===== config.mk =====
export PLATFORM = ihp-sg13g2
export DESIGN_NAME = muldiv_unit
export DESIGN_NICKNAME = d
export VERILOG_FILES = /design/src/rtl/muldiv_pkg.sv /design/src/rtl/muldiv_datapath.sv /design/src/rtl/muldiv_unit.sv
export SDC_FILE = /design/constraint.sdc
export NUM_CORES = 1
export LEC_CHECK = 0
export ABC_AREA = 0
export CAP_MARGIN = 20
export CELL_PAD_IN_SITES_DETAIL_PLACEMENT = 1
export CELL_PAD_IN_SITES_GLOBAL_PLACEMENT = 1
export CORE_AREA = 20 20 210 402
export CTS_CLUSTER_SIZE = 8
export DETAILED_ROUTE_END_ITERATION = 6
export DIE_AREA = 0 0 230 422
export DONT_BUFFER_PORTS = 1
export GPL_ROUTABILITY_DRIVEN = 0
export HOLD_SLACK_MARGIN = 0.12
export PLACE_DENSITY = 0.85
export SYNTH_ARGS = -nofsm -noshare
export SYNTH_HDL_FRONTEND = slang
export SYNTH_SLANG_ARGS = --single-unit

===== constraint.sdc =====
create_clock -name clk -period 2.9 [get_ports clk]
set_input_delay 0.58 -clock clk [delete_from_list [all_inputs] [get_ports clk]]
set_output_delay 0.58 -clock clk [all_outputs]
set_load 0.02 [all_outputs]

===== src/rtl/muldiv_pkg.sv =====
// Shared types and helpers for the iterative multiply/divide unit.
// Contents:
//   muldiv_op_t    - RV M-extension funct3 encodings
//   muldiv_state_t - control FSM states
//   is_div / is_rem / is_signed_a / is_signed_b - opcode classification
package muldiv_pkg;

    typedef enum logic [2:0] {
        OP_MUL    = 3'd0,
        OP_MULH   = 3'd1,
        OP_MULHSU = 3'd2,
        OP_MULHU  = 3'd3,
        OP_DIV    = 3'd4,
        OP_DIVU   = 3'd5,
        OP_REM    = 3'd6,
        OP_REMU   = 3'd7
    } muldiv_op_t;

    typedef enum logic [1:0] {
        ST_IDLE = 2'd0,
        ST_CALC = 2'd1,
        ST_FIX  = 2'd2,
        ST_DONE = 2'd3
    } muldiv_state_t;

    function automatic logic is_div(input muldiv_op_t op);
        return op[2];
    endfunction

    function automatic logic is_rem(input muldiv_op_t op);
        return (op == OP_REM) || (op == OP_REMU);
    endfunction

    // The low half of a product does not depend on signedness, so MUL is
    // grouped with the signed forms.
    function automatic logic is_signed_a(input muldiv_op_t op);
        return (op == OP_MUL) || (op == OP_MULH) || (op == OP_MULHSU) ||
               (op == OP_DIV) || (op == OP_REM);
    endfunction

    function automatic logic is_signed_b(input muldiv_op_t op);
        return (op == OP_MUL) || (op == OP_MULH) ||
               (op == OP_DIV) || (op == OP_REM);
    endfunction

endpackage


===== src/rtl/muldiv_datapath.sv =====
// Shared shift/accumulate datapath for unsigned radix-2 multiply and
// restoring divide, plus the iteration down-counter.
// Ports:
//   clk, reset      - clock, async active-low reset
//   load            - capture magnitudes a_in/b_in and mode_div, start counter
//   step            - perform one iteration
//   mode_div        - 1 = divide (a_in / b_in), 0 = multiply (a_in * b_in)
//   a_in, b_in      - operand magnitudes
//   hi, lo          - product high/low halves
//   quotient, remainder - divide results
//   last            - the current step is the final iteration
module muldiv_datapath
    import muldiv_pkg::*;
#(
    parameter int BIT_COUNT = 32
) (
    input  logic                 clk,
    input  logic                 reset,
    input  logic                 load,
    input  logic                 step,
    input  logic                 mode_div,
    input  logic [BIT_COUNT-1:0] a_in,
    input  logic [BIT_COUNT-1:0] b_in,
    output logic [BIT_COUNT-1:0] hi,
    output logic [BIT_COUNT-1:0] lo,
    output logic [BIT_COUNT-1:0] quotient,
    output logic [BIT_COUNT-1:0] remainder,
    output logic                 last
);

    localparam int W  = BIT_COUNT;
    localparam int CW = $clog2(BIT_COUNT + 1);

    logic [W-1:0]  acc_q;
    logic [W-1:0]  shr_q;
    logic [W-1:0]  opd_q;
    logic [CW-1:0] cnt_q;
    logic          div_q;

    logic [W:0] mul_sum;
    logic [W:0] div_shift;
    logic [W:0] div_diff;

    // Multiply: multiplier sits in shr_q and shifts out LSB-first while the
    // product's high half accumulates in acc_q.
    assign mul_sum = shr_q[0] ? ({1'b0, acc_q} + {1'b0, opd_q}) : {1'b0, acc_q};

    // Divide: dividend shifts out of shr_q MSB-first into the partial
    // remainder; quotient bits shift into shr_q from the bottom. Since the
    // partial remainder is always below the divisor, diff[W] is the borrow.
    assign div_shift = {acc_q, shr_q[W-1]};
    assign div_diff  = div_shift - {1'b0, opd_q};

    always_ff @(posedge clk or negedge reset) begin
        if (!reset) begin
            acc_q <= '0;
            shr_q <= '0;
            opd_q <= '0;
            cnt_q <= '0;
            div_q <= 1'b0;
        end else if (load) begin
            acc_q <= '0;
            div_q <= mode_div;
            cnt_q <= CW'(BIT_COUNT);
            if (mode_div) begin
                shr_q <= a_in;
                opd_q <= b_in;
            end else begin
                shr_q <= b_in;
                opd_q <= a_in;
            end
        end else if (step) begin
            cnt_q <= cnt_q - 1'b1;
            if (div_q) begin
                if (!div_diff[W]) begin
                    acc_q <= div_diff[W-1:0];
                    shr_q <= {shr_q[W-2:0], 1'b1};
                end else begin
                    acc_q <= div_shift[W-1:0];
                    shr_q <= {shr_q[W-2:0], 1'b0};
                end
            end else begin
                acc_q <= mul_sum[W:1];
                shr_q <= {mul_sum[0], shr_q[W-1:1]};
            end
        end
    end

    assign hi        = acc_q;
    assign lo        = shr_q;
    assign quotient  = shr_q;
    assign remainder = acc_q;
    assign last      = (cnt_q == CW'(1));

endmodule


===== src/rtl/muldiv_unit.sv =====
// Iterative RV M-extension multiply/divide unit (execute stage).
// Ports:
//   clk, reset          - clock, async active-low reset
//   Valid / Ready       - operation handshake; pipeline stalls while Ready=0
//   Op                  - funct3 (MUL..REMU)
//   Rs1, Rs2            - operands
//   RdAdrIn             - destination tag of the request
//   Flush               - synchronous abort, dominates Valid
//   ResultValid         - one-cycle result strobe
//   Result, RdAdrOut    - result value and its tag, held until next result
//
// state | meaning
// IDLE  | waiting for an operation, Ready=1
// CALC  | BIT_COUNT shift-add / shift-subtract iterations
// FIX   | sign correction and half/quotient/remainder select
// DONE  | ResultValid=1, Ready=1 (back-to-back accept allowed)
//
// Divide-by-zero and signed overflow skip CALC: their result is known at
// accept, and going through FIX gives them a fixed two-edge latency.
module muldiv_unit
    import muldiv_pkg::*;
#(
    parameter int BIT_COUNT      = 32,
    parameter int REGISTER_COUNT = 32
) (
    input  logic                              clk,
    input  logic                              reset,
    input  logic                              Valid,
    output logic                              Ready,
    input  logic [2:0]                        Op,
    input  logic [BIT_COUNT-1:0]              Rs1,
    input  logic [BIT_COUNT-1:0]              Rs2,
    input  logic [$clog2(REGISTER_COUNT)-1:0] RdAdrIn,
    input  logic                              Flush,
    output logic                              ResultValid,
    output logic [BIT_COUNT-1:0]              Result,
    output logic [$clog2(REGISTER_COUNT)-1:0] RdAdrOut
);

    localparam int W  = BIT_COUNT;
    localparam int RW = $clog2(REGISTER_COUNT);

    muldiv_state_t state_q;
    muldiv_op_t    op_in;
    muldiv_op_t    op_q;
    logic [RW-1:0] tag_q;
    logic          neg_a_q;
    logic          neg_b_q;
    logic          fast_q;
    logic [W-1:0]  fast_res_q;
    logic          result_valid_q;
    logic [W-1:0]  result_q;
    logic [RW-1:0] rd_adr_q;

    logic          accept;
    logic          neg_a_in;
    logic          neg_b_in;
    logic [W-1:0]  a_mag;
    logic [W-1:0]  b_mag;
    logic          div_zero;
    logic          sig_ovf;
    logic          fast_in;
    logic [W-1:0]  fast_val;

    logic [W-1:0]   dp_hi;
    logic [W-1:0]   dp_lo;
    logic [W-1:0]   dp_quo;
    logic [W-1:0]   dp_rem;
    logic           dp_last;
    logic [2*W-1:0] prod;
    logic [2*W-1:0] prod_fix;
    logic [W-1:0]   fixed_res;

    assign op_in  = muldiv_op_t'(Op);
    assign Ready  = (state_q == ST_IDLE) || (state_q == ST_DONE);
    assign accept = Valid && Ready && !Flush;

    assign neg_a_in = is_signed_a(op_in) && Rs1[W-1];
    assign neg_b_in = is_signed_b(op_in) && Rs2[W-1];
    assign a_mag    = neg_a_in ? (-Rs1) : Rs1;
    assign b_mag    = neg_b_in ? (-Rs2) : Rs2;

    assign div_zero = is_div(op_in) && (Rs2 == '0);
    assign sig_ovf  = ((op_in == OP_DIV) || (op_in == OP_REM)) &&
                      (Rs1 == {1'b1, {(W-1){1'b0}}}) && (Rs2 == '1);
    assign fast_in  = div_zero || sig_ovf;

    always_comb begin
        fast_val = '0;
        if (div_zero)
            fast_val = is_rem(op_in) ? Rs1 : '1;
        else if (sig_ovf)
            fast_val = is_rem(op_in) ? '0 : Rs1;
    end

    muldiv_datapath #(
        .BIT_COUNT(BIT_COUNT)
    ) u_datapath (
        .clk       (clk),
        .reset     (reset),
        .load      (accept && !fast_in),
        .step      (state_q == ST_CALC),
        .mode_div  (is_div(op_in)),
        .a_in      (a_mag),
        .b_in      (b_mag),
        .hi        (dp_hi),
        .lo        (dp_lo),
        .quotient  (dp_quo),
        .remainder (dp_rem),
        .last      (dp_last)
    );

    // Quotient and product take the XOR of operand signs; the remainder
    // follows the dividend only (truncating division).
    assign prod     = {dp_hi, dp_lo};
    assign prod_fix = (neg_a_q ^ neg_b_q) ? (-prod) : prod;

    always_comb begin
        fixed_res = '0;
        if (fast_q) begin
            fixed_res = fast_res_q;
        end else begin
            case (op_q)
                OP_MUL:                       fixed_res = prod_fix[W-1:0];
                OP_MULH, OP_MULHSU, OP_MULHU: fixed_res = prod_fix[2*W-1:W];
                OP_DIV, OP_DIVU:              fixed_res = (neg_a_q ^ neg_b_q) ? (-dp_quo) : dp_quo;
                default:                      fixed_res = neg_a_q ? (-dp_rem) : dp_rem;
            endcase
        end
    end

    always_ff @(posedge clk or negedge reset) begin
        if (!reset) begin
            state_q        <= ST_IDLE;
            op_q           <= OP_MUL;
            tag_q          <= '0;
            neg_a_q        <= 1'b0;
            neg_b_q        <= 1'b0;
            fast_q         <= 1'b0;
            fast_res_q     <= '0;
            result_valid_q <= 1'b0;
            result_q       <= '0;
            rd_adr_q       <= '0;
        end else begin
            result_valid_q <= 1'b0;
            if (Flush) begin
                state_q <= ST_IDLE;
            end else begin
                case (state_q)
                    ST_IDLE, ST_DONE: begin
                        if (Valid) begin
                            op_q       <= op_in;
                            tag_q      <= RdAdrIn;
                            neg_a_q    <= neg_a_in;
                            neg_b_q    <= neg_b_in;
                            fast_q     <= fast_in;
                            fast_res_q <= fast_val;
                            state_q    <= fast_in ? ST_FIX : ST_CALC;
                        end else begin
                            state_q <= ST_IDLE;
                        end
                    end
                    ST_CALC: begin
                        if (dp_last)
                            state_q <= ST_FIX;
                    end
                    ST_FIX: begin
                        state_q        <= ST_DONE;
                        result_valid_q <= 1'b1;
                        result_q       <= fixed_res;
                        rd_adr_q       <= tag_q;
                    end
                    default: state_q <= ST_IDLE;
                endcase
            end
        end
    end

    assign ResultValid = result_valid_q;
    assign Result      = result_q;
    assign RdAdrOut    = rd_adr_q;

endmodule

### After elaboration in Yosys (flattened, before gate mapping)

Cells that the tools add are included.

| word-level totals | value |
|---|---|
| input bits | 76 |
| logic and storage cells | 103 |
| bits in registers | 186 |

| operators by class | value |
|---|---|
| eq/ne operators | 17 |
| bitwise gates (word level) | 2 |
| reductions and logical operators | 30 |
| multiplexer cells | 31 |
| add/sub/neg operators | 8 |

Operator list:

| operator | count |
|---|---|
| $mux W32 | 18 |
| $neg A32 Y32 | 4 |
| $pmux W32 S3 | 1 |
| $eq A32 B32 Y1 const B | 2 |
| $mux W64 | 1 |
| $neg A64 Y64 | 1 |
| $add A32 B32 Y33 | 1 |
| $mux W33 | 1 |
| $sub A33 B32 Y33 | 1 |
| $logic_not A32 Y1 | 1 |
| $eq A3 B3 Y1 const B | 5 |
| $mux W6 | 2 |
| $logic_or A1 B1 Y1 | 10 |
| $eq A3 B2 Y1 const B | 3 |
| $logic_and A1 B1 Y1 | 8 |
| $mux W2 | 4 |
| $eq A3 B1 Y1 const B | 2 |
| $eq A6 B1 Y1 const B | 1 |
| $logic_not A3 Y1 | 2 |
| $pmux W2 S3 | 1 |
| $sub A6 B1 Y6 const B | 1 |
| $eq A2 B2 Y1 const B | 2 |
| $reduce_or A2 Y1 | 2 |
| $mux W1 | 3 |
| other kinds (10) | 11 |

### Logic depth before layout (Yosys ltp)

Gate-level depths: netlist (run 1).

| logic depth | value |
|---|---|
| depth after elaboration | 9 |
| depth in mapped cells | 22 |
| depth with buffers taken out | 14 |

### Cells and area by module

Synthesis (run 1) repeated with hierarchy kept, for this count alone.

| unflattened totals | value |
|---|---|
| cell total of the unflattened synthesis | 2755 |
| area total of the unflattened synthesis | 34625.7 um^2 |

By module, submodules not included:

| module | cells each | area an instance (um^2) | sequential area each (um^2) | instances |
|---|---|---|---|---|
| muldiv_datapath | 1506 | 18462.4 | 5045.8 | 1 |
| muldiv_unit | 1249 | 16163.3 | 4066.1 | 1 |

### Least setup slack after synthesis (run 1)

OpenSTA, ideal clock, no wires.

| timing | value |
|---|---|
| kind | in2reg |
| start point | in Rs1[0] |
| end point | reg u_datapath.acc_q[15] (netlist: u_datapath.hi[15]) |
| setup slack | 0.048 ns |
| data required time | 2.772 ns |
| path buffers | 6 |
| cell stages on the path | 20 |
| setup time | 0.128 ns |
| arrival | 2.723 ns |
| cells stage by stage | buf_8 > or4_1 > buf_4 > nor4_2 > nand4_1 > nor3_2 > nand3b_1 > buf_4 > nor3_2 > nor2b_2 > nand3b_1 > nor3_2 > a21oi_2 > nand2b_2 > buf_8 > and2_2 > buf_16 > buf_16 > a221oi_1 > o21ai_1 |

| on the way | value |
|---|---|
| longest elaborated chain between the ends | 7 |
| elaborated cells between the ends (all ways) | 8 |
| classes of those cells | 1 x eq/ne; 1 x mux; 6 x reduce/logical |

RTL lines:

| what | RTL line | text |
|---|---|---|
| from (decl) | muldiv_unit.sv:31 | `input logic [BIT_COUNT-1:0] Rs1,` |
| $eq A32 B32 Y1 (*) | muldiv_unit.sv:85 | `(Rs1 == {1'b1, {(W-1){1'b0}}}) && (Rs2 == '1);` |
| $logic_and A1 B1 Y1 (*) | muldiv_unit.sv:84 | `assign sig_ovf = ((op_in == OP_DIV) \|\| (op_in == OP_REM)) &&` |
| $logic_and A1 B1 Y1 (*) | muldiv_unit.sv:85 |  |
| $logic_or A1 B1 Y1 (*) | muldiv_unit.sv:86 | `assign fast_in = div_zero \|\| sig_ovf;` |
| $logic_not A1 Y1 (*) | muldiv_unit.sv:101 | `.load (accept && !fast_in),` |
| $logic_and A1 B1 Y1 (*) | muldiv_unit.sv:101 |  |
| $mux W32 or $reduce_bool A2 Y1 (tied branches) | n/a |  |
| to (signal assigned) | muldiv_datapath.sv:76 | `acc_q <= div_diff[W-1:0];` |
| to (signal assigned) | muldiv_datapath.sv:79 | `acc_q <= div_shift[W-1:0];` |
| to (signal assigned) | muldiv_datapath.sv:83 | `acc_q <= mul_sum[W:1];` |
| to (decl) | muldiv_datapath.sv:34 | `logic [W-1:0] acc_q;` |

Every way passes the cells marked *; elsewhere a longest branch is shown, timed or not.
A chain may end at the register's enable or synchronous reset.

### Final worst setup path (run 1)

| timing | value |
|---|---|
| start point | reg u_datapath.shr_q[0] (netlist: u_datapath.lo[0]) |
| end point | reg result_q[31] (netlist: Result[31]) |

| on the way | value |
|---|---|
| longest elaborated chain between the ends | 4 |
| elaborated cells between the ends (all ways) | 6 |
| classes of those cells | 2 x add/sub; 4 x mux |

RTL lines:

| what | RTL line | text |
|---|---|---|
| from (decl) | muldiv_datapath.sv:35 | `logic [W-1:0] shr_q;` |
| from (signal assigned) | muldiv_datapath.sv:66 | `shr_q <= a_in;` |
| from (signal assigned) | muldiv_datapath.sv:69 | `shr_q <= b_in;` |
| from (signal assigned) | muldiv_datapath.sv:77 | `shr_q <= {shr_q[W-2:0], 1'b1};` |
| $neg A64 Y64 or $neg A32 Y32 (tied branches) | muldiv_unit.sv:116, muldiv_unit.sv:126 |  |
| $mux W64 or $mux W32 (tied branches) | muldiv_unit.sv:116, muldiv_unit.sv:126 |  |
| $pmux W32 S3 (*) | muldiv_unit.sv:123 | `case (op_q)` |
| $mux W32 (*) | muldiv_unit.sv:120 | `if (fast_q) begin` |
| to (signal assigned) | muldiv_unit.sv:170 | `result_q <= fixed_res;` |
| to (decl) | muldiv_unit.sv:52 | `logic [W-1:0] result_q;` |

Marks and branches as above.

==> impl_metrics.toml, run 1 <==
[floorplan]
taps = 0
dieArea_sq_mm = 0.0971
start_util = 0.428
io_pins = 115
die_h_um = 422
die_w_um = 230
rows = 100
fp.coreArea_sq_mm = 0.0717

[synth]
synth_area_sq_mm = 0.0307
synth_seq_area_share = 0.297
synthMuxAreaShare = 0.0550
synth-simple-area-share = 0.218
synth-compound-area-share = 0.190
yosysWarnings = 1
synth_xor_area_frac = 0.126
avgSynthCellArea_sq_um = 13.4
synth.largest_area_cell = "dfrbpq_1"
netlist_instances = 2291
synthTopCellsByArea = "dfrbpq_1, o21ai_1, xnor2_1, nand2_1, mux2_1"
yosysMostFrequentCell = "o21ai_1"
ys.flop_type = "dfrbpq_1"
synth_seq_cells = 186
synth_comb_area_leader = "simple AND/OR/NAND/NOR gates"
synthesis.nets = 2367
ys_types = 38
synthTopCellsByCount = "o21ai_1, nand2_1, buf_1, xnor2_1, dfrbpq_1"
netlist.area_leader.share = 0.297

[finish]
final_nets = 2502
layout-drive-gt1-share = 0.0860
diodes = 0
fillCellCount = 5111
area_delta_synth_final_pct = 10.4
stdcell_count = 2430

[timing]
setup_slack_ns = -0.528
finalCritPeriodShare = 1.18
fin_crit_ns = 3.43
drv_fanout = 1
max_freq_ghz = 0.292
rsz0062_at_grt = "true"
finalHoldViolCount = 0
tightest_slew_ns = 0.732
skew_ns = 0.0157
fin_hold_ws_ns = 0.301
maxSlewHeadroom = 0.708
drv_slew = 0
finalSetupViolCount = 98

[power]
ir_drop_mv = 9.75
leakage_nw = 2290
powerDensity_mw_per_mm2 = 558

[clock_tree]
hold_buffers = 0
cts_sinks = 186
clkTransAtPathRegs_ns = 0.03
cts_root_buf = "buf_16"
clk_latency_ns = 0.31
clk_path_buf_depth = 3
cts_tree = "built"
numCtsBuffers = 49
htreeDepth = 5

[critical_path]
critical_path_peak_fanout = 7
critPathLaunchType = "flop"
crit_required_ns = 3.06
worstSetupPathType = "flop to flop"
crit_path_end_kind = "flop"
arrival_ns = 3.59

[drt]
drtIter0Drc = 2523
final_antenna_net_count = 0
via_per_inst = 8.58
drt-total-wl_mm = 115
post_drt_wl_per_cell_um = 47.2
drc = 0
firstDrtPassIters = 5
via_count = 20800

[placement]
dp_hpwl_mm = 68.9
io_buffers = 0
dp.cells = 2297
preCtsSetupSlack_ns = -0.355

[global_route]
grtUsageTotal = 0.137
grt_pass1_vias = 18100
grt_max_degree = 187
antenna_found_initial = 0
gr-total-overflow = 0
grt_pass1_wl_mm = 149

[run]
max_cap_viol_count = 0

[status]
outcome = "finished, violations left"
violations = "fanout limit, setup timing"

[hold_path]
min_path_type = "flop to flop"
## sequential cells by signal, indices dropped and copies added, names as in the netlist
signal,cells
fast_res_q,32
u_datapath.opd_q,32
neg_a_q,1
state_q,2
neg_b_q,1
u_datapath.cnt_q,6
ResultValid,1
fast_q,1
u_datapath.hi,32
u_datapath.div_q,1
u_datapath.lo,32
RdAdrOut,5
Result,32
op_q,3
tag_q,5
## stage by stage
step           setup TNS (ns)  utilization  power (mW)  cell area [sq um]
3_5_place_dp            -5.57        0.421        13.3              30200
3_3_place_gp           -0.678        0.421        12.9              30200
6_report               -18.54        0.472        18.9              33800
4_1_cts                 -2.30        0.461        17.2              33000
2_1_floorplan               0            -        11.3              30700
5_1_grt                -30.16        0.472        19.5              33800
## cell usage in the layout, fill, tap and decap left out, types with 4 or more instances in the layout
cell type	synthesis	routed
mux2_1	93	93
xnor2_1	199	199
buf_2	53	37
nor3_2	5	10
o21ai_1	321	321
xor2_1	67	67
nand4_1	26	26
buf_4	21	6
nor2_1	149	128
dfrbpq_1	186	178
nand2_1	269	265
nor2b_1	41	41
inv_1	80	85
a22oi_1	71	71
a21oi_1	95	82
a221oi_1	55	55
a21o_1	38	38
buf_16	6	54
buf_1	212	315
dfrbpq_2	0	8
or4_1	11	11
and4_1	5	5
and3_1	7	7
and2_1	33	33
nor3_1	32	27
a21oi_2	1	14
nand3b_1	11	11
nor4_2	6	11
or2_1	26	26
nor4_1	28	23
or3_1	6	6
nand2b_1	49	47
nand3_1	61	61
nand2b_2	2	4
nor2_2	2	23
buf_8	19	32
nand2_2	1	5
## final cells by class
cell class,instances,area (sq um),area share
Clock buffer,49,2220,0.0657
Clock inverter,6,32.7,0.000965
Inverter,80,437,0.0129
Multi-Input combinational cell,1714,18300,0.542
Sequential cell,186,9130,0.270
Timing Repair Buffer,395,3690,0.109
## metal layers
metal / wire length [um] / GRT usage / share of wire / up-vias
Metal5: 128 / 0 / 0.0011 / -
Metal4: 25400 / 0.0478 / 0.22 / 32
Metal3: 37500 / 0.153 / 0.33 / 2525
Metal2: 51600 / 0.375 / 0.45 / 10100
Metal1: - / - / - / 8153
## logic make-up (layout without fill, tap and decap cells)
family	after synthesis	in the layout
muxes	93	93
xor gates and xnor gates	266	266
AOI/OAI and AO/OA	581	581
DFF	186	186
buffers and inverters	391	530
and+or+nand+nor	774	774
## where the power goes
part / switching, mW / internal (mW) / total, mW
registers: 0.982 / 4.74 / 5.73
logic: 5.97 / 3.53 / 9.50
clock network: 1.20 / 2.46 / 3.67
## worst paths after layout
path / from / to / slack [ns] / depth (start not counted)
worst max-delay path: u_datapath.lo[0] / Result[31] / -0.53 / 19
worst min-delay path: fast_res_q[6] / fast_res_q[6] / 0.30 / 2
worst max register to register: u_datapath.lo[0] / Result[31] / -0.53 / 19
worst min register to register: fast_res_q[6] / fast_res_q[6] / 0.30 / 2
max in group asynchronous: reset / u_datapath.opd_q[6] / 2.14 / 0
min in group asynchronous: reset / u_datapath.hi[28] / 0.43 / 0
## repair_timing
| action | 4_1_cts | 5_1_grt |
|---|---|---|
| setup buffers | 34 | 51 |
| setup endpoints to repair | 64 | 87 |
| pin swaps | 35 | 84 |
| resized for setup | 49 | 79 |
## critical path: stages (launching register included)
cell and delay [ns]:
dfrbpq_2 0.18, or4_1 0.26, nor4_2 0.20, nand4_1 0.39, buf_2 0.19, or4_1 0.24, or4_1 0.28, or2_1 0.16
or3_1 0.19, nor3_2 0.13, buf_8 0.12, nand2b_2 0.08, buf_1 0.09, buf_2 0.08, buf_8 0.10, nor3_2 0.08
nor2_2 0.06, xor2_1 0.17, nand2_1 0.14, a22oi_1 0.13
No activity file was read; power rests on OpenSTA's default activity.
==> run 2, diff against run 1 <==
Settings changed: CORE_AREA 20 20 210 402 to 20 20 222 426, DIE_AREA 0 0 230 422 to 0 0 242 446, SKIP_CTS_REPAIR_TIMING set to 1, SYNTH_HIERARCHICAL set to 1.
==> run 2 against run 1 <==
Against the previous run:
- die area increased by 11%
- largest power group unchanged
- hold slack lost 0.014 ns
- highest routed layer unchanged
- non-clock buffer count down 45
- the flow finishes with violations (fanout limit)
==> impl_metrics.toml, run 2 <==
[hold_path]
min_to = "fast_res_q[15]"
min_path_type = "flop to flop"
holdCritStartpoint = "fast_res_q[15]"
min_path_cells = 2

[global_route]
gr-total-overflow = 0
grt_use_metal4 = 0.0952
grt_pass1_vias = 20500
metal2_usage = 0.387
grt_pass1_wl_mm = 172
grt_use_metal3 = 0.139
grt_max_degree = 187
grtUsageTotal = 0.146
antenna_found_initial = 0
grt.busiest_layer = "Metal2"

[critical_path]
rr_endpoint = "u_datapath/hi[5]"
r2r_slack_ns = 0.11
r2r-start = "u_datapath/hi[3]"
slowest_stage = "nor2_1"
critical_path_peak_fanout = 8
worst-path-buf-inv = 1
slowest_delay_ns = 0.48
crit_required_ns = 3.08
worstPathCellList = "or4_1 > nor3_2 > nand4_1 > nor4_1 > or2_1 > nor2_1 > nor2_1 > buf_2 > o21ai_1 > a21oi_1 > a21o_1"
reg2reg_depth = 18
arrival_ns = 3.01
crit_path_end_kind = "flop"
crit_family = "simple AND/OR/NAND/NOR gates"
critPathLaunchType = "input pin"
worstSetupPathType = "input pin to flop"
cpMostUsedCell = "nor2_1"

[synth]
netlist_instances = 2755
synthTopCellsByCount = "o21ai_1, a21oi_1, nor2_1, nand2_1, buf_1"
synthesis.nets = 2831
synth_area_sq_mm = 0.0346
netlist.area_leader.share = 0.263
avgSynthCellArea_sq_um = 12.6
yosysMostFrequentCell = "o21ai_1"
ys_types = 42
synth.largest_area_cell = "dfrbpq_1"
ys.flop_type = "dfrbpq_1"
yosysWarnings = 4
synthTopCellsByArea = "dfrbpq_1, o21ai_1, xnor2_1, a21oi_1, nor2_1"
synth_seq_cells = 186
synth_seq_area_share = 0.263

[finish]
fillCellCount = 6017
diodes = 0
mostFrequentLayoutCells = "buf_1, o21ai_1, a21oi_1"
layout-drive-gt1-share = 0.0446
final_nets = 2922
postLayoutCellArea_sq_mm = 0.0367
stdcell_count = 2850
area_delta_synth_final_pct = 5.95
final_common_cell = "buf_1"

[drt]
final_antenna_net_count = 0
drc = 0
firstDrtPassIters = 5
via_per_inst = 8.04
drtIter0Drc = 2590
via_count = 22900
drt-total-wl_mm = 122
post_drt_wl_per_cell_um = 42.9

[timing]
finalSetupViolCount = 0
max_freq_ghz = 0.354
fin_crit_ns = 2.83
drv_fanout = 1
fin_hold_ws_ns = 0.287
tightest_slew_ns = 0.644
setup_slack_ns = 0.0728
finalHoldViolCount = 0
finalCritPeriodShare = 0.975
skew_ns = 0.00994
drv_slew = 0
maxSlewHeadroom = 0.743

[placement]
io_buffers = 0
dp.cells = 2787
dpl_cell_area_sq_mm = 0.0343
preCtsSetupSlack_ns = -0.0129
dp_hpwl_mm = 99.2

[status]
violations = "fanout limit"
outcome = "finished, violations left"

[floorplan]
dieArea_sq_mm = 0.108
die_w_um = 242
taps = 0
die_h_um = 446
io_pins = 115
rows = 106
start_util = 0.429
fp.coreArea_sq_mm = 0.0808

[clock_tree]
cts_tree = "built"
numCtsBuffers = 49
cts_sinks = 186
cts_root_buf = "buf_16"
clk_latency_ns = 0.30
htreeDepth = 5
clk_path_buf_depth = 3
clkTransAtPathRegs_ns = 0.02

[power]
p_seq_frac = 0.288
clkPwrFrac = 0.174
p_int_mw = 11.2
p_sw_frac = 0.451
power_mw = 20.4
p_sw_mw = 9.20
powerDensity_mw_per_mm2 = 556
ir_drop_mv = 12.8
p_comb_frac = 0.539
leakage_nw = 2610

[run]
max_cap_viol_count = 0
## run 2: cell types whose count changed after synthesis, moves of 27 or more
cell / before / now
nor2b_1: 41 / 80
mux2_1: 93 / 61
o21ai_1: 321 / 293
a21oi_1: 95 / 288
nor3_1: 32 / 95
nor2_1: 149 / 281
buf_2: 53 / 26
## run 2: area by class of cell
type / instances / area [sq um] / share of cell area
timing repair buffer: 350 / 2660 / 0.0724
sequential: 186 / 9110 / 0.248
clock inverter: 6 / 32.7 / 0.000890
inverter: 91 / 499 / 0.0136
multi-input combinational: 2168 / 22200 / 0.604
clock buffer: 49 / 2220 / 0.0606
## run 2: logic make-up (layout without fill, tap and decap cells)
family          Yosys count  in the layout  share of synthesized area
compound gates          746            746                      0.214
xor+xnor                264            264                      0.111
buf+inv                 401            496                     0.0973
flops                   186            186                      0.263
mux                      62             62                     0.0325
simple gates           1096           1096                      0.283
## run 2: per-stage QoR
stage | TNS (ns) | util
2_1_floorplan | 0 | -
3_3_place_gp | -0.000149 | 0.425
3_5_place_dp | -0.0129 | 0.425
4_1_cts | 0 | 0.453
5_1_grt | -0.0192 | 0.454
6_report | 0 | 0.454
## run 2: worst max-delay path by stage
stage                                    from                end  slack [ns]  cells after the start
final                                  Rs1[1]   u_datapath/hi[7]        0.07                     11
after global routing      u_datapath/opd_q[2]  u_datapath/hi[30]       -0.02                     17
after CTS                 u_datapath/opd_q[3]  u_datapath/hi[15]        0.06                     15
after detailed placement               Rs1[1]   u_datapath/hi[7]       -0.01                     11
after global placement                 Rs1[1]  u_datapath/hi[17]     -0.0001                     11
after floorplan                        Rs2[1]   u_datapath/hi[7]        0.60                     12
## run 2: routing by layer
layer / wire length, um / share of wire
Metal5: 142 / 0.0012
Metal3: 34800 / 0.28
Metal4: 29700 / 0.24
Metal2: 57700 / 0.47
## run 2: power groups by stage
stage	Clock (mW)	Combinational (mW)	Sequential, mW
final	3.54	11.0	5.87
after global routing	3.63	11.7	5.96
after CTS	3.52	10.6	5.86
after detailed placement	0	10.4	5.87
after global placement	0	9.98	5.83
after floorplan	0	7.73	5.36
## run 2: worst min-delay path: stages (launching register included)
cell	delay, ns
dfrbpq_1	0.17
nand2_1	0.04
o21ai_1	0.04
==> run 3, diff against run 2 <==
Settings changed: PLACE_DENSITY 0.85 to 0.83, REMOVE_ABC_BUFFERS set to 1.
Clock period 2.9 ns to 3.4 ns, I/O delays scaled along.
==> run 3 against run 2 <==
Against the previous run:
- the flow still finishes with violations (fanout limit)
- routed wire length fell by 13%
- combinational power fell by 20%
- clock skew rose by 0.022 ns
- critical path depth rose by 5
- register-to-register slack improved by 0.34 ns
- count of clock-buffer cells in the layout did not move
- sequential share of layout area rose by 0.32 points
- sequential power fell by 17%
- power fell by 18%
- hold slack improved by 0.0020 ns
- global-route usage fell by 1.8 points
- via count fell by 5.2%
- critical path type is now flop to flop
- largest power group unchanged
- highest routed layer unchanged
==> impl_metrics.toml, run 3 (synthesized netlist as in run 2, its figures left out) <==
[power]
powerDensity_mw_per_mm2 = 462
p_seq_frac = 0.293
p_sw_frac = 0.438
p_comb_frac = 0.529
clkPwrFrac = 0.178
power_mw = 16.7
leakage_nw = 2650
ir_drop_mv = 12.1
p_int_mw = 9.41
p_sw_mw = 7.33

[global_route]
grt_pass1_vias = 20000
grtUsageTotal = 0.128
metal2_usage = 0.358
grt_use_metal3 = 0.141
grt_pass1_wl_mm = 156
grt.busiest_layer = "Metal2"
gr-total-overflow = 0
grt_max_degree = 187
antenna_found_initial = 0
grt_use_metal4 = 0.0411

[drt]
drt-total-wl_mm = 106
wl_metal2_mm = 54.0
via_per_inst = 7.77
drtIter0Drc = 2383
final_antenna_net_count = 0
firstDrtPassIters = 5
drc = 0
route.metal3.wl_mm = 34.8
post_drt_wl_per_cell_um = 38.0
via_count = 21700
metal4_wirelength_mm = 17.5

[critical_path]
r2r_slack_ns = 0.45
worstSetupPathType = "flop to flop"
crit_path_end_kind = "flop"
arrival_ns = 3.11
critical_path_peak_fanout = 8
crit_required_ns = 3.55
reg2reg_depth = 16
critPathLaunchType = "flop"

[timing]
fin_hold_ws_ns = 0.289
fin_crit_ns = 2.95
maxSlewHeadroom = 0.772
finalCritPeriodShare = 0.869
drv_slew = 0
drv_fanout = 1
finalHoldViolCount = 0
skew_ns = 0.0322
setup_slack_ns = 0.446
max_freq_ghz = 0.339
finalSetupViolCount = 0
tightest_slew_ns = 0.573
tns_ns = 0
rsz0062_at_grt = "false"

[clock_tree]
cts_sinks = 186
clk_latency_ns = 0.32
cts_root_buf = "buf_16"
htreeDepth = 5
numCtsBuffers = 49
clk_path_buf_depth = 3
cts_tree = "built"
clkTransAtPathRegs_ns = 0.02

[floorplan]
fp.coreArea_sq_mm = 0.0808
die_h_um = 446
die_w_um = 242
io_pins = 115
rows = 106
taps = 0
start_util = 0.429
dieArea_sq_mm = 0.108

[placement]
dp_hpwl_mm = 84.5
io_buffers = 0
preCtsSetupSlack_ns = 0.411
dpl_cell_area_sq_mm = 0.0340
dp.cells = 2741

[status]
outcome = "finished, violations left"
violations = "fanout limit"

[finish]
layout-drive-gt1-share = 0.0376
area_delta_synth_final_pct = 4.58
fillCellCount = 6024
final_nets = 2868
postLayoutCellArea_sq_mm = 0.0362
mostFrequentLayoutCells = "o21ai_1, buf_1, a21oi_1"
final_util = 0.448
diodes = 0
stdcell_count = 2796
final_common_cell = "o21ai_1"

[run]
max_cap_viol_count = 0

[hold_path]
min_path_cells = 2
min_path_type = "flop to flop"
run 3: critical path, stage by stage (launching register included):
cell	delay, ns
dfrbpq_1	0.29
xor2_1	0.12
nor4_1	0.28
nand4_1	0.25
nor3_1	0.20
and2_1	0.15
nand4_1	0.16
buf_1	0.16
a22oi_1	0.19
or3_1	0.16
and3_1	0.21
buf_8	0.14
buf_8	0.09
nor2_1	0.05
xnor2_1	0.12
nor2_1	0.06
o21ai_1	0.13
run 3: power groups by stage:
| stage | combinational [mW] | clock [mW] | sequential (mW) |
|---|---|---|---|
| 2_1_floorplan | 5.45 | 0 | 5.10 |
| 4_1_cts | 8.68 | 2.98 | 4.91 |
| 3_3_place_gp | 8.16 | 0 | 4.88 |
| 6_report | 8.85 | 2.98 | 4.90 |
| 5_1_grt | 9.60 | 3.08 | 5.00 |
| 3_5_place_dp | 8.49 | 0 | 4.92 |
run 3: worst paths after layout:
kind / start / to
setup / recovery: u_datapath/opd_q[15] / u_datapath/hi[3]
hold / removal: fast_res_q[10] / fast_res_q[10]
setup reg to reg: u_datapath/opd_q[15] / u_datapath/hi[3]
hold reg to reg: fast_res_q[10] / fast_res_q[10]
max in group asynchronous: reset / u_datapath/opd_q[28]
min in group asynchronous: reset / tag_q[0]
run 3: layer usage:
| layer | vias up | part of all wire |
|---|---|---|
| Metal4 | 26 | 0.16 |
| Metal1 | 9701 | - |
| Metal3 | 1627 | 0.33 |
| Metal5 | - | 0.00078 |
| Metal2 | 10400 | 0.51 |
run 3: area by class of cell:
class	count	area, sq um	share of cell area
multi-input combinational	2168	22100	0.612
sequential	186	9110	0.252
clock buffer	49	2220	0.0614
timing repair buffer	296	2200	0.0607
inverter	91	499	0.0138
clock inverter	6	32.7	0.000902
